===== src/rtl/dma_stream_arbiter_if.sv =====
// Handshake bundle between the DMA stream arbiter and its surroundings:
// per-stream requests and priorities in, grant and config-load strobe out.
interface dma_stream_arbiter_if #(
  parameter int NSTREAMS = 8,
  parameter int IDW      = 3
);
  logic [NSTREAMS-1:0]   i_req;
  logic [2*NSTREAMS-1:0] i_pl;
  logic                  i_abort;
  logic                  i_unit_done;
  logic [NSTREAMS-1:0]   o_grant;
  logic [IDW-1:0]        o_grant_id;
  logic                  o_grant_valid;
  logic                  o_load;
  logic                  o_busy;

  modport slave (
    input  i_req, i_pl, i_abort, i_unit_done,
    output o_grant, o_grant_id, o_grant_valid, o_load, o_busy
  );

  modport master (
    output i_req, i_pl, i_abort, i_unit_done,
    input  o_grant, o_grant_id, o_grant_valid, o_load, o_busy
  );
endinterface


===== src/rtl/dma_stream_arbiter.sv =====
// Grants the shared DMA transfer datapath to one stream at a time, chosen by
// priority level, and holds the grant until the unit completes or aborts.
module dma_stream_arbiter #(
  parameter int NSTREAMS = 8,
  parameter int IDW      = 3,
  parameter int RR_EQUAL = 0
) (
  input  logic                 i_clk,
  input  logic                 i_reset,
  dma_stream_arbiter_if.slave  bus
);

  localparam logic [1:0] ST_IDLE    = 2'd0;
  localparam logic [1:0] ST_LOAD    = 2'd1;
  localparam logic [1:0] ST_ACTIVE  = 2'd2;
  localparam logic [1:0] ST_RELEASE = 2'd3;

  logic [1:0]     state_q, state_d;
  logic [IDW-1:0] id_q, id_d;
  logic [IDW-1:0] rr_ptr_q, rr_ptr_d;

  logic [1:0]     pl_arr [NSTREAMS];
  logic [1:0]     top_pl;
  logic [IDW-1:0] win_id;
  logic [IDW-1:0] scan_id;
  logic           found;
  int             start;

  // Winner: highest level among requesters, ties broken by a scan that
  // starts at 0 or just after the last granted stream.
  // NOTE: every variable written here gets a default first, so no latch is inferred.
  always_comb begin
    top_pl  = '0;
    win_id  = '0;
    scan_id = '0;
    found   = 1'b0;
    start   = (RR_EQUAL != 0) ? int'(rr_ptr_q) + 1 : 0;
    for (int k = 0; k < NSTREAMS; k++) begin
      pl_arr[k] = bus.i_pl[2*k +: 2];
      if (bus.i_req[k] && (pl_arr[k] > top_pl)) top_pl = pl_arr[k];
    end
    for (int off = 0; off < NSTREAMS; off++) begin
      scan_id = IDW'((start + off) % NSTREAMS);
      if (!found && bus.i_req[scan_id] && (pl_arr[scan_id] == top_pl)) begin
        win_id = scan_id;
        found  = 1'b1;
      end
    end
  end

  always_comb begin
    state_d  = state_q;
    id_d     = id_q;
    rr_ptr_d = rr_ptr_q;
    case (state_q)
      ST_IDLE: begin
        if (|bus.i_req) begin
          id_d    = win_id;
          state_d = ST_LOAD;
        end
      end
      ST_LOAD:   state_d = bus.i_abort ? ST_RELEASE : ST_ACTIVE;
      ST_ACTIVE: if (bus.i_unit_done || bus.i_abort) state_d = ST_RELEASE;
      ST_RELEASE: begin
        rr_ptr_d = id_q;
        state_d  = ST_IDLE;
      end
      default:   state_d = ST_IDLE;
    endcase
  end

  // NOTE: sequential state uses non-blocking assignments so every flop samples pre-edge values.
  always_ff @(posedge i_clk) begin
    if (i_reset) begin
      state_q  <= ST_IDLE;
      id_q     <= '0;
      rr_ptr_q <= IDW'(NSTREAMS - 1);
    end else begin
      state_q  <= state_d;
      id_q     <= id_d;
      rr_ptr_q <= rr_ptr_d;
    end
  end

  assign bus.o_grant_valid = (state_q == ST_LOAD) || (state_q == ST_ACTIVE);
  assign bus.o_grant       = bus.o_grant_valid ? (NSTREAMS'(1) << id_q) : '0;
  assign bus.o_grant_id    = id_q;
  assign bus.o_load        = (state_q == ST_LOAD);
  assign bus.o_busy        = (state_q != ST_IDLE);

endmodule

===== src/flat_wrapper.sv =====
// flat-port wrapper written by rule: the top's interface ports become plain ports
module dma_stream_arbiter_flat 
#(
  parameter int NSTREAMS = 8,
  parameter int IDW      = 3,
  parameter int RR_EQUAL = 0
)
  (i_clk, i_reset, bus_i_req, bus_i_pl, bus_i_abort, bus_i_unit_done, bus_o_grant, bus_o_grant_id, bus_o_grant_valid, bus_o_load, bus_o_busy);
  dma_stream_arbiter_if #(.NSTREAMS(NSTREAMS), .IDW(IDW)) bus_i ();
  input  logic i_clk;
  input  logic i_reset;
  input wire logic [$bits(bus_i.i_req)-1:0] bus_i_req;
  input wire logic [$bits(bus_i.i_pl)-1:0] bus_i_pl;
  input wire logic [$bits(bus_i.i_abort)-1:0] bus_i_abort;
  input wire logic [$bits(bus_i.i_unit_done)-1:0] bus_i_unit_done;
  output wire logic [$bits(bus_i.o_grant)-1:0] bus_o_grant;
  output wire logic [$bits(bus_i.o_grant_id)-1:0] bus_o_grant_id;
  output wire logic [$bits(bus_i.o_grant_valid)-1:0] bus_o_grant_valid;
  output wire logic [$bits(bus_i.o_load)-1:0] bus_o_load;
  output wire logic [$bits(bus_i.o_busy)-1:0] bus_o_busy;
  assign bus_i.i_req = bus_i_req;
  assign bus_i.i_pl = bus_i_pl;
  assign bus_i.i_abort = bus_i_abort;
  assign bus_i.i_unit_done = bus_i_unit_done;
  assign bus_o_grant = bus_i.o_grant;
  assign bus_o_grant_id = bus_i.o_grant_id;
  assign bus_o_grant_valid = bus_i.o_grant_valid;
  assign bus_o_load = bus_i.o_load;
  assign bus_o_busy = bus_i.o_busy;
  dma_stream_arbiter #(.NSTREAMS(NSTREAMS), .IDW(IDW), .RR_EQUAL(RR_EQUAL)) u_core (.i_clk(i_clk), .i_reset(i_reset), .bus(bus_i));
endmodule

===== config.mk =====
export PLATFORM = asap7
export DESIGN_NAME = dma_stream_arbiter_flat
export DESIGN_NICKNAME = d
export VERILOG_FILES = /design/src/rtl/dma_stream_arbiter_if.sv /design/src/rtl/dma_stream_arbiter.sv /design/src/flat_wrapper.sv
export SDC_FILE = /design/constraint.sdc
export NUM_CORES = 1
export LEC_CHECK = 0
export ABC_AREA = 0
export BUFFER_PORTS_ARGS = -buffer_cell BUFx2_ASAP7_75t_R
export CAP_MARGIN = 20
export CELL_PAD_IN_SITES_DETAIL_PLACEMENT = 1
export CELL_PAD_IN_SITES_GLOBAL_PLACEMENT = 2
export CORE_MARGIN = 1
export CORE_UTILIZATION = 26
export CORNER = BC
export CTS_CLUSTER_DIAMETER = 30
export DETAILED_ROUTE_END_ITERATION = 10
export PLACE_DENSITY_LB_ADDON = 0.1
export REMOVE_ABC_BUFFERS = 1
export SLEW_MARGIN = 0
export SYNTH_ARGS = -nofsm -noshare
export SYNTH_HDL_FRONTEND = slang
export SYNTH_SLANG_ARGS = --single-unit

===== constraint.sdc =====
# times in ps, capacitances in fF
create_clock -name i_clk -period 260 [get_ports i_clk]
set_input_delay 52 -clock i_clk [delete_from_list [all_inputs] [get_ports i_clk]]
set_output_delay 52 -clock i_clk [all_outputs]
set_load 0.5 [all_outputs]

After elaboration in Yosys (flattened, before gate mapping)
Index checks and enable logic that the tools add are counted.
{"block": "word_totals", "regBits": 5, "output_inout_bits": 14}
{"block": "op_classes", "order_cmp": 8, "eq_ne": 13, "shift": 1, "muxes": 27, "reduce_logical": 37}
{"op": "two-way mux 2 bit", "count": 12}
{"op": "logical AND 1 bit", "count": 23}
{"op": "== test 2 bit", "count": 8}
{"op": "greater-than comparator 2 bit", "count": 7}
{"op": "two-way mux 3 bit", "count": 4}
{"op": "two-way mux 1 bit", "count": 9}
{"op": "two-way mux 8 bit", "count": 1}
{"op": "case mux 2 bit (4 select lines)", "count": 1}
{"op": "OR reduction 8 bit", "count": 1}
{"op": "left shift 1 x 3 -> 8 bit, first input constant", "count": 1}
{"op": "zero test 1 bit", "count": 7}
{"op": "== test 2 bit, second input constant", "count": 2}
{"op": "inequality test 2 x 1 -> 1 bit, second input constant", "count": 2}
{"op": "AND reduction 2 bit", "count": 2}
{"op": "== test 2 x 1 -> 1 bit, second input constant", "count": 1}
{"op": "greater-than comparator 2 x 1 -> 1 bit, second input constant", "count": 1}
{"op": "zero test 2 bit", "count": 1}
{"op": "logical OR 1 bit", "count": 2}
{"op": "nonzero test 2 bit", "count": 1}

Logic depth before layout (Yosys ltp)
Gate-level depths: netlist (run 1).
{"block": "depth", "word_depth": 55, "depth_mapped": 10, "mapped_depth_nobuf": 9}

Worst setup path before layout (run 1)
Ideal clock, no wire load.
{"block": "synth_timing", "path_kind": "input port to flip-flop", "startpoint": "input bus_i_req[7]", "endpoint": "register u_core.id_q[1], in the netlist u_core.bus.o_grant_id[1]", "setup_ps": 10.1, "arrival_time_ps": 252.5, "setup_slack_ps": -2.6, "path_stages": 9, "n_path_buf": 1, "cell_sequence": "BUFx2 -> NAND2x1 -> AND5x1 -> OA21x2 -> NAND2x1 -> OA211x2 -> OA211x2 -> OR2x2 -> OA211x2"}
{"block": "synth_between", "elab_chain_cells": 33}
{"item": "from (decl)", "line_no": "flat_wrapper.sv:12", "text": "input wire logic [$bits(bus_i.i_req)-1:0] bus_i_req;"}
{"item": "logical AND 1 bit", "line_no": "dma_stream_arbiter.sv:40", "text": "if (bus.i_req[k] && (pl_arr[k] > top_pl)) top_pl = pl_arr[k];"}
{"item": "two-way mux 2 bit", "line_no": "dma_stream_arbiter.sv:40"}
{"item": "== test 2 bit", "line_no": "dma_stream_arbiter.sv:44", "text": "if (!found && bus.i_req[scan_id] && (pl_arr[scan_id] == top_pl)) begin"}
{"item": "logical AND 1 bit", "line_no": "dma_stream_arbiter.sv:44"}
{"item": "two-way mux 1 bit", "line_no": "dma_stream_arbiter.sv:44"}
{"item": "zero test 1 bit", "line_no": "dma_stream_arbiter.sv:44"}
{"item": "logical AND 1 bit (2 in a row)", "line_no": "dma_stream_arbiter.sv:44"}
{"item": "two-way mux 1 bit", "line_no": "dma_stream_arbiter.sv:44"}
{"item": "[13 not listed]"}
{"item": "logical AND 1 bit (2 in a row)", "line_no": "dma_stream_arbiter.sv:44"}
{"item": "two-way mux 1 bit", "line_no": "dma_stream_arbiter.sv:44"}
{"item": "zero test 1 bit", "line_no": "dma_stream_arbiter.sv:44"}
{"item": "logical AND 1 bit (2 in a row)", "line_no": "dma_stream_arbiter.sv:44"}
{"item": "two-way mux 1 bit", "line_no": "dma_stream_arbiter.sv:44"}
{"item": "zero test 1 bit", "line_no": "dma_stream_arbiter.sv:44"}
{"item": "logical AND 1 bit (2 in a row)", "line_no": "dma_stream_arbiter.sv:44"}
{"item": "two-way mux 3 bit", "line_no": "dma_stream_arbiter.sv:44"}
{"item": "to (signal assigned)", "line_no": "dma_stream_arbiter.sv:80", "text": "id_q <= id_d;"}
{"item": "to (decl)", "line_no": "dma_stream_arbiter.sv:19", "text": "logic [IDW-1:0] id_q, id_d;"}
Parallel ways exist; a longest one is shown, timed or not.
A chain may end at the register's enable or synchronous reset.

Worst setup path after layout (run 1)
{"block": "layout_timing", "startpoint": "input bus_i_pl[7]", "endpoint": "register u_core.id_q[2], in the netlist u_core.bus.o_grant_id[2]"}
{"block": "layout_between", "elab_chain_cells": 46}
{"item": "from (decl)", "line_no": "flat_wrapper.sv:13", "text": "input wire logic [$bits(bus_i.i_pl)-1:0] bus_i_pl;"}
{"item": "greater-than comparator 2 bit", "line_no": "dma_stream_arbiter.sv:40"}
{"item": "logical AND 1 bit", "line_no": "dma_stream_arbiter.sv:40"}
{"item": "two-way mux 2 bit", "line_no": "dma_stream_arbiter.sv:40"}
{"item": "greater-than comparator 2 bit", "line_no": "dma_stream_arbiter.sv:40"}
{"item": "logical AND 1 bit", "line_no": "dma_stream_arbiter.sv:40"}
{"item": "two-way mux 2 bit", "line_no": "dma_stream_arbiter.sv:40"}
{"item": "greater-than comparator 2 bit", "line_no": "dma_stream_arbiter.sv:40"}
{"item": "logical AND 1 bit", "line_no": "dma_stream_arbiter.sv:40"}
{"item": "[27 not listed]"}
{"item": "logical AND 1 bit (2 in a row)", "line_no": "dma_stream_arbiter.sv:44"}
{"item": "two-way mux 1 bit", "line_no": "dma_stream_arbiter.sv:44"}
{"item": "zero test 1 bit", "line_no": "dma_stream_arbiter.sv:44"}
{"item": "logical AND 1 bit (2 in a row)", "line_no": "dma_stream_arbiter.sv:44"}
{"item": "two-way mux 1 bit", "line_no": "dma_stream_arbiter.sv:44"}
{"item": "zero test 1 bit", "line_no": "dma_stream_arbiter.sv:44"}
{"item": "logical AND 1 bit (2 in a row)", "line_no": "dma_stream_arbiter.sv:44"}
{"item": "two-way mux 3 bit *", "line_no": "dma_stream_arbiter.sv:44"}
Mark *: on every way between the ends. The rest lies on a longest branch, timed or not.

==> summary.txt, run 1 <==
most frequent CP cell = OA211x2
Largest stage delay, worst path = 34 ps
drt initial violations = 18
reg2reg path depth = 3
Synth area leaders = OA21x2, DFFHQNx1, NAND2x1
fin crit period = 251 ps
Slew Viols, Final = 0
drt drc = 0
CTS tree = done
top cells by count, synth = NAND2x1, OA21x2, AND2x2, AND3x1, INVx1
maxcap violations = 0
Final Hold Viols = 0
slew margin rel. = 82.7%
Post-CTS Setup Repair Bufs = 0
number of core rows = 27
Routed Wire Length = 439 um
Worst Hold Class = input pin to flop
CTS H-tree lvls = 1
share of synthesized registers carrying an async set or reset = 0%
hold path startpoint = i_reset
r2r startpoint = u_core.state_q[1]
Critical Path Sink Type = flop
share of post-route cells with drive strength above 1 = 60.2%
critical path startpoint = bus_i_pl[7]
maximum VDD drop = 1090 uV
Net Sw Frac = 38.3%
fill count = 390
Pwr per Cell Area = 9770 nW/um^2
drt wl/cell = 1.66 um
TNS Setup = 0 ps
clock latency reported for the late side of the worst-skew pair = 26 ps
fmax = 3980 MHz
outcome = completed
Post-Syn Area per Cell = 0.110 sq um
Global Route Usage Sum = 6.16%
P_sw = 0.0838 mW
pre-CTS setup slack = -24.1 ps
Period Utilization, post-route = 96.6%
largest area contributor in the netlist = OA21x2
Final ANT Viol Nets = 0
slowest stage cell, crit path = OR5x1
Setup violations, final = 0
TritonRoute pass-1 iters = 2
Nets = 240
clock power share = 14.8%
largest buffer count on any clock path = 2
Worst-Margin Slew = 55.4 ps
core area = 53.9 sq um
Post-Syn Instances = 132
RePlAce Congestion = 0.495
Worst Setup Start Kind = input pin
io pins = 42
Initial Util = 26.9%
main flop type after synthesis = DFFHQNx1
Inserted Clock Buffers = 3
CP Class = input pin to flop
cts repair resizes = 0
Flop pwr share = 20.7%
Comb power frac = 64.5%
crit path DAT = 268 ps
post-DP HPWL = 410 um
Root Buffer = BUFx2
top-area cell type share of the netlist area = 10.5%
total grt overflow = 0
detailed-route via count = 1590
die width = 9.47 um
WL M3 = 241 um
Diodes inserted = 0
crit path cell chain = BUFx2 -> AO22x2 -> OR5x1 -> AND2x2 -> AOI22x1 -> AND3x2 -> OA21x2 -> OA211x2 -> OR2x2 -> OA211x2
M4 routed wirelength = 27 um
Leak = 14.6 nW
final worst setup slack = 8.80 ps
vias per std cell = 6.00
Die Height = 9.47 um
DIE AREA = 89.7 sq um
Distinct cells, synth = 33
clock slew at reported path FFs = 9 ps
M2 wire length = 153 um
setup repair after global routing missed its margin = false
sequential cell area fraction in the yosys report = 10.0%
largest net degree at the start of global routing = 9
Final Skew = 0.837 ps
Worst EP required = 277 ps
synthesized cell area = 14.5 sq um
Internal = 0.135 mW
area grow syn2layout = 54.2%
Hold-fix buffers, CTS = 0
flops & latches, synth = 5
vias in the first global route = 1658
clock sink total = 5
I/O Buffers = 41
most common cell in the synthesized netlist = NAND2x1
WHS Path Cells = 3
Yosys warnings = 1
Max FO, Critical Path = 5
first-pass GRT wire length = 709 um
[metrics by stage]
stage               hold slack [ps]  utilization [%]  cells  instance area (sq um)  total power, mW
floorplan                      59.6                -    129                   14.3            0.127
global placement               63.5             41.0    261                   22.1            0.186
detailed placement             65.8             41.0    261                   22.1            0.188
CTS                            46.0             41.5    265                   22.4            0.221
global route                   46.6             41.5    265                   22.4            0.228
finish                         46.0             41.5    265                   22.4            0.219
[flip-flops by register name, indices dropped and copies added, names as in the netlist]
| name | count |
|---|---|
| u_core.state_q | 2 |
| u_core.bus.o_grant_id | 3 |
[critical path: cells and delay by family]
family / cells / cell delay, ps
AND/OR/NAND/NOR: 4 / 100
AO/OA/AOI/OAI: 5 / 99
buffers and inverters: 1 / 16
[layer usage]
layer,up-vias,part of all wire (%),track usage (%)
M1,669,-,-
M2,830,35,10.2
M3,68,55,15.2
M4,23,6.2,1.76
M5,0,3.6,2.17
M6,0,0,0
M7,-,0,0
[final timing paths]
path                                    to  slack [ps]
setup / recovery  u_core.bus.o_grant_id[2]           9
hold / removal    u_core.bus.o_grant_id[0]          46
setup reg to reg  u_core.bus.o_grant_id[2]         127
hold reg to reg          u_core.state_q[0]          66
[logic make-up after synthesis]
group	Yosys count	share of synthesized area [%]
buffers and inverters	11	3.92
DFF	5	10.0
xor gates and xnor gates	1	1.10
adders and majority gates	1	0.904
and+or+nand+nor	67	44.5
AOI/OAI and AO/OA	47	39.6
[area by class of cell]
class                      instances  area [sq um]  share of cell area [%]
clock buffer                       4         0.292                    1.30
inverter                           8         0.350                    1.56
multi-input combinational        116          12.5                    55.8
sequential                         5          1.46                    6.51
tap                               54          1.57                    7.03
timing repair buffer              78          6.23                    27.8
[layout by cell type (no fill, tap or decap)]
| master | count |
|---|---|
| AOI22x1 | 6 |
| NAND3x1 | 1 |
| INVx1 | 8 |
| OR3x1 | 6 |
| AND3x2 | 1 |
| AND3x1 | 12 |
| AND4x1 | 7 |
| OR5x2 | 1 |
| AO221x1 | 1 |
| NOR2x1 | 2 |
| NAND3x2 | 1 |
| AO32x1 | 2 |
| AO22x2 | 1 |
| AND2x2 | 12 |
| AO22x1 | 3 |
| OAI21x1 | 6 |
| AO33x2 | 2 |
| AOI221x1 | 1 |
| BUFx3 | 37 |
| OA21x2 | 15 |
| XOR2x2 | 1 |
| NAND2x1 | 16 |
| AO21x1 | 2 |
| AND5x1 | 1 |
| OA211x2 | 6 |
| OR2x2 | 3 |
| AO31x2 | 1 |
| OR5x1 | 1 |
| OR4x1 | 2 |
| NOR3x1 | 1 |
| MAJx2 | 1 |
| AOI21x1 | 1 |
| BUFx2 | 45 |
| DFFHQNx1 | 5 |
[power groups by stage]
stage	registers [mW]	clock network [mW]	logic (mW)
final	0.0453	0.0323	0.141
after global routing	0.0459	0.0341	0.148
after detailed placement	0.0461	0	0.142
after floorplan	0.0449	0	0.0818
after global placement	0.0458	0	0.140
after CTS	0.0454	0.0326	0.142
(Power assumes the default switching activity.)
==> inputs of run 2 (changes only) <==
- CORE_ASPECT_RATIO: unset -> 1.4
==> summary.txt, run 2 (synthesis gave the netlist of run 1 again) <==
Critical Path Sink Type = flop
Root Buffer = BUFx2
clock latency reported for the late side of the worst-skew pair = 26 ps
Inserted Clock Buffers = 3
largest net degree at the start of global routing = 9
setup repair after global routing missed its margin = false
fill count = 395
commonest non-fill, non-tap cell in the layout = BUFx2
Final Power = 0.218 mW
Setup violations, final = 0
Pwr per Cell Area = 9710 nW/um^2
drt wl/cell = 1.58 um
Slew Viols, Final = 0
Worst EP required = 283 ps
slew margin rel. = 83.0%
CTS tree = done
clock slew at reported path FFs = 9 ps
crit path cell chain = BUFx3 -> AO22x2 -> OR5x1 -> AND2x2 -> AOI22x1 -> NAND2x1 -> OA211x2 -> OA211x2 -> OR2x2 -> OA211x2
Final ANT Viol Nets = 0
fmax = 3940 MHz
Period Utilization, post-route = 97.7%
Largest stage delay, worst path = 37 ps
Die Height = 10.8 um
Final Skew = 0.738 ps
Worst-Margin Slew = 54.4 ps
RePlAce Congestion = 0.536
Non-Filler Instances = 271
TritonRoute pass-1 iters = 2
most frequent CP cell = OA211x2
Final Hold Viols = 0
drt drc = 0
drt initial violations = 21
slowest stage cell, crit path = OR5x1
Largest register FFs = 3
maxcap violations = 0
fin crit period = 254 ps
Max FO, Critical Path = 4
vias per std cell = 5.70
io pins = 42
number of core rows = 32
largest buffer count on any clock path = 2
outcome = completed
number of instances in the placed design = 266
Diodes inserted = 0
core area = 54.1 sq um
I/O Buffers = 41
setup slack, reg-to-reg = 128 ps
Hold WS = 45.7 ps
Routed Wire Length = 427 um
detailed-route via count = 1545
fin util = 41.5%
Worst Setup Start Kind = input pin
total grt overflow = 0
DIE AREA = 90.2 sq um
Worst Hold Class = input pin to flop
area grow syn2layout = 54.6%
clock sink total = 5
Initial Util = 26.8%
post-DP HPWL = 398 um
most frequent cells in the layout = BUFx2, BUFx3, NAND2x1
Hold-fix buffers, CTS = 0
CP Class = input pin to flop
final worst setup slack = 5.96 ps
first-pass GRT wire length = 699 um
Leak = 14.4 nW
Global Route Usage Sum = 5.94%
pre-CTS setup slack = -30.9 ps
maximum VDD drop = 1120 uV
CTS H-tree lvls = 1
share of post-route cells with drive strength above 1 = 59.9%
Nets = 236
die width = 8.32 um
vias in the first global route = 1661
crit path DAT = 277 ps
==> run 2: metrics by stage <==
step	setup TNS [ps]	area, sq um
2_1_floorplan	-4.26	14.3
3_3_place_gp	-83.1	22.0
3_5_place_dp	-91.1	22.0
4_1_cts	0	22.2
5_1_grt	0	22.5
6_report	0	22.5
==> run 2: worst paths after layout <==
kind	cells after the start	start	to
max reg2reg	3	u_core.state_q[1]	u_core.bus.o_grant_id[2]
max	10	bus_i_pl[1]	u_core.bus.o_grant_id[2]
min reg2reg	2	u_core.state_q[0]	u_core.state_q[0]
min	3	i_reset	u_core.bus.o_grant_id[0]
==> run 2: area by class of cell <==
cell class / instances / area (sq um) / area share (%)
multi-input cells: 116 / 12.5 / 55.7
repair buffers: 74 / 5.98 / 26.6
well taps: 64 / 1.87 / 8.31
flip-flops and latches: 5 / 1.46 / 6.49
inverters: 8 / 0.350 / 1.56
clock buffers: 4 / 0.292 / 1.30
==> run 2: worst max-delay path: cells and delay by family <==
kind	cells	cell delay (ps)
simple gates	4	87
buf+inv	1	13
compound gates	5	123
==> run 2: routing by layer <==
metal	vias up	global-route usage [%]	part of all wire, %	wire length, um
M7	-	0	0	0
M6	0	0	0	0
M5	0	2.18	4.4	19
M4	24	1.77	5.9	25
M3	53	15.7	60	258
M2	807	8.40	29	123
M1	661	-	-	-
==> run 2: timing repair <==
action,4_1_cts,5_1_grt
endpoints found under the setup margin,0,3
gates resized for setup,0,7
setup buffers,0,1
==> run 2: power breakdown <==
group / internal (mW) / total, mW / switching (mW) / leakage [nW]
registers: 0.0359 / 0.0453 / 0.00941 / 0.802
logic: 0.0781 / 0.140 / 0.0619 / 13.5
clock network: 0.0202 / 0.0328 / 0.0126 / 0.174
==> inputs of run 3 (changes only) <==
- ABC_AREA: 0 -> 1
- CORE_UTILIZATION: 26 -> 25
==> summary.txt, run 3 <==
outcome = finished with violations
failing checks = setup timing
CP endpoint = u_core.bus.o_grant_id[0]
crit path cell chain = BUFx12f -> NAND2x2 -> NAND2x2 -> BUFx3 -> AOI211x1 -> OAI21x1 -> NAND3x1 -> AOI21x1 -> INVx1 -> NAND2x1 -> AOI21x1 -> BUFx3 -> BUFx3 -> NAND2x1 -> AOI21x1 -> BUFx6f -> OAI21x1 -> BUFx3 -> OAI21x1 -> NAND2x1 -> OAI21x1 -> OAI21x1 -> AOI21x1
Reg2Reg Capture Point = u_core.bus.o_grant_id[0]
drt wl/cell = 1.24 um
Root Buffer = BUFx2
Largest register FFs = 3
Critical path buffers and inverters = 7
I/O Buffers = 41
Worst Setup Start Kind = input pin
Final ANT Viol Nets = 0
largest buffer count on any clock path = 2
Leak = 14.6 nW
commonest non-fill, non-tap cell in the layout = BUFx2
io pins = 42
top cells by count, synth = INVx1, AOI21x1, OAI21x1
maxcap violations = 0
setup repair after global routing missed its margin = true
detailed-route via count = 1420
fin crit period = 311 ps
Nets = 257
Final Hold Viols = 0
most frequent CP cell = OAI21x1
Worst Hold Class = input pin to flop
Hold-fix buffers, CTS = 0
M2 wire length = 113 um
top-area cell type share of the netlist area = 11.3%
Inserted Clock Buffers = 3
area grow syn2layout = 63.5%
clock latency reported for the late side of the worst-skew pair = 26 ps
drt initial violations = 16
maximum VDD drop = 1320 uV
setup slack, reg-to-reg = 116 ps
Worst EP required = 283 ps
Period Utilization, post-route = 120%
flops & latches, synth = 5
Pwr per Cell Area = 9410 nW/um^2
r2r startpoint = u_core.state_q[0]
Post-Syn Area per Cell = 0.0985 sq um
final worst setup slack = -51.1 ps
slew margin rel. = 88.1%
core area = 56.8 sq um
Final Power = 0.223 mW
Post-Syn Instances = 147
number of core rows = 33
crit-path leading delay family = compound AO/OA/AOI/OAI gates
Critical Path Sink Type = flop
Max FO, Critical Path = 7
fmax = 3210 MHz
synthesized cell area = 14.5 sq um
dpl cell area = 22.0 sq um
most common cell in the synthesized netlist = INVx1
CP Class = input pin to flop
reg2reg path depth = 6
critical path startpoint = bus_i_req[1]
clock slew at reported path FFs = 9 ps
largest area contributor in the netlist = AOI21x1
Diodes inserted = 0
share of post-route cells with drive strength above 1 = 49.6%
drt drc = 0
vias in the first global route = 1620
slowest stage cell, crit path = BUFx3
DIE AREA = 92.8 sq um
Global Route Usage Sum = 5.19%
share of synthesized registers carrying an async set or reset = 0%
Largest stage delay, worst path = 17 ps
crit path DAT = 334 ps
fill count = 436
Slew Viols, Final = 0
Initial Util = 25.5%
first-pass GRT wire length = 629 um
Die Height = 11.0 um
Final Skew = 0.665 ps
Levels on crit path = 23
WL M3 = 207 um
RePlAce Congestion = 0.528
Distinct cells, synth = 23
TritonRoute pass-1 iters = 2
Synth area leaders = AOI21x1, OAI21x1, INVx1
CTS tree = done
M4 routed wirelength = 20 um
vias per std cell = 4.83
clock sink total = 5
total grt overflow = 0
Setup violations, final = 3
Routed Wire Length = 365 um
CTS H-tree lvls = 1
final instance area = 23.7 sq um
main flop type after synthesis = DFFHQNx1
Worst-Margin Slew = 38.1 ps
die width = 8.43 um
post-DP HPWL = 347 um
most frequent cells in the layout = BUFx2, INVx1, BUFx3
sequential cell area fraction in the yosys report = 10.1%
Yosys warnings = 1
largest net degree at the start of global routing = 8
[run 3: stage by stage]
step / utilization (%) / hold WS, ps / std cells / setup TNS, ps / setup WS, ps
finish: 41.7 / 37.0 / 294 / -145 / -51.1
global route: 41.7 / 37.5 / 294 / -185 / -66.4
CTS: 41.3 / 36.7 / 294 / -167 / -58.7
detailed placement: 38.8 / 51.3 / 283 / -287 / -100
global placement: 38.8 / 50.1 / 283 / -272 / -94.0
floorplan: - / 46.7 / 147 / -181 / -65.3
[run 3: worst min path at each step]
stage / start / endpoint / slack, ps / depth (start not counted)
after floorplan: i_reset / u_core.bus.o_grant_id[0] / 47 / 1
after global placement: u_core.bus.o_grant_id[2] / u_core.bus.o_grant_id[2] / 50 / 2
after detailed placement: u_core.bus.o_grant_id[2] / u_core.bus.o_grant_id[2] / 51 / 2
after CTS: i_reset / u_core.bus.o_grant_id[0] / 37 / 2
after global routing: i_reset / u_core.bus.o_grant_id[0] / 37 / 2
final: i_reset / u_core.bus.o_grant_id[0] / 37 / 2
[run 3: report_power, final]
group	internal, mW	total, mW	leakage (nW)	switching, mW
Sequential	0.0354	0.0410	0.801	0.00568
Clock	0.0201	0.0321	0.174	0.0120
Combinational	0.0768	0.150	13.6	0.0729
[run 3: final cells by class]
type	instances	area [sq um]	area share, %
repair buffers	77	6.93	29.2
multi-input cells	104	11.4	48.0
clock buffers	4	0.292	1.23
flip-flops and latches	5	1.46	6.16
well taps	66	1.92	8.13
inverters	38	1.71	7.20
[run 3: worst reg2reg max path, delay by kind of cell, from the launching register on]
family	cells	stage delay, ps
DFF	1	48
buffers and inverters	1	13
and+or+nand+nor	2	39
AOI/OAI and AO/OA	3	34
[run 3: cells by family (layout without fill, tap and decap cells)]
family | Yosys count | after routing | share of synthesized area, %
compound gates | 49 | 49 | 37.6
flops | 5 | 5 | 10.1
buf+inv | 38 | 119 | 11.8
xor+xnor | 2 | 2 | 2.22
simple gates | 53 | 53 | 38.4
[run 3: repair_timing]
action / CTS / global route
setup buffers: 7 / 0
pin swaps: 22 / 17
gates resized for setup: 14 / 3
setup endpoints to repair: 3 / 3
[run 3: routing by layer]
metal | global-route usage [%] | share of wire (%) | vias to the layer above
M1 | - | - | 635
M2 | 8.58 | 31 | 715
M3 | 12.5 | 57 | 47
M4 | 1.06 | 5.5 | 23
M5 | 2.65 | 6.6 | 0
M6 | 0 | 0 | 0
M7 | 0 | 0 | -
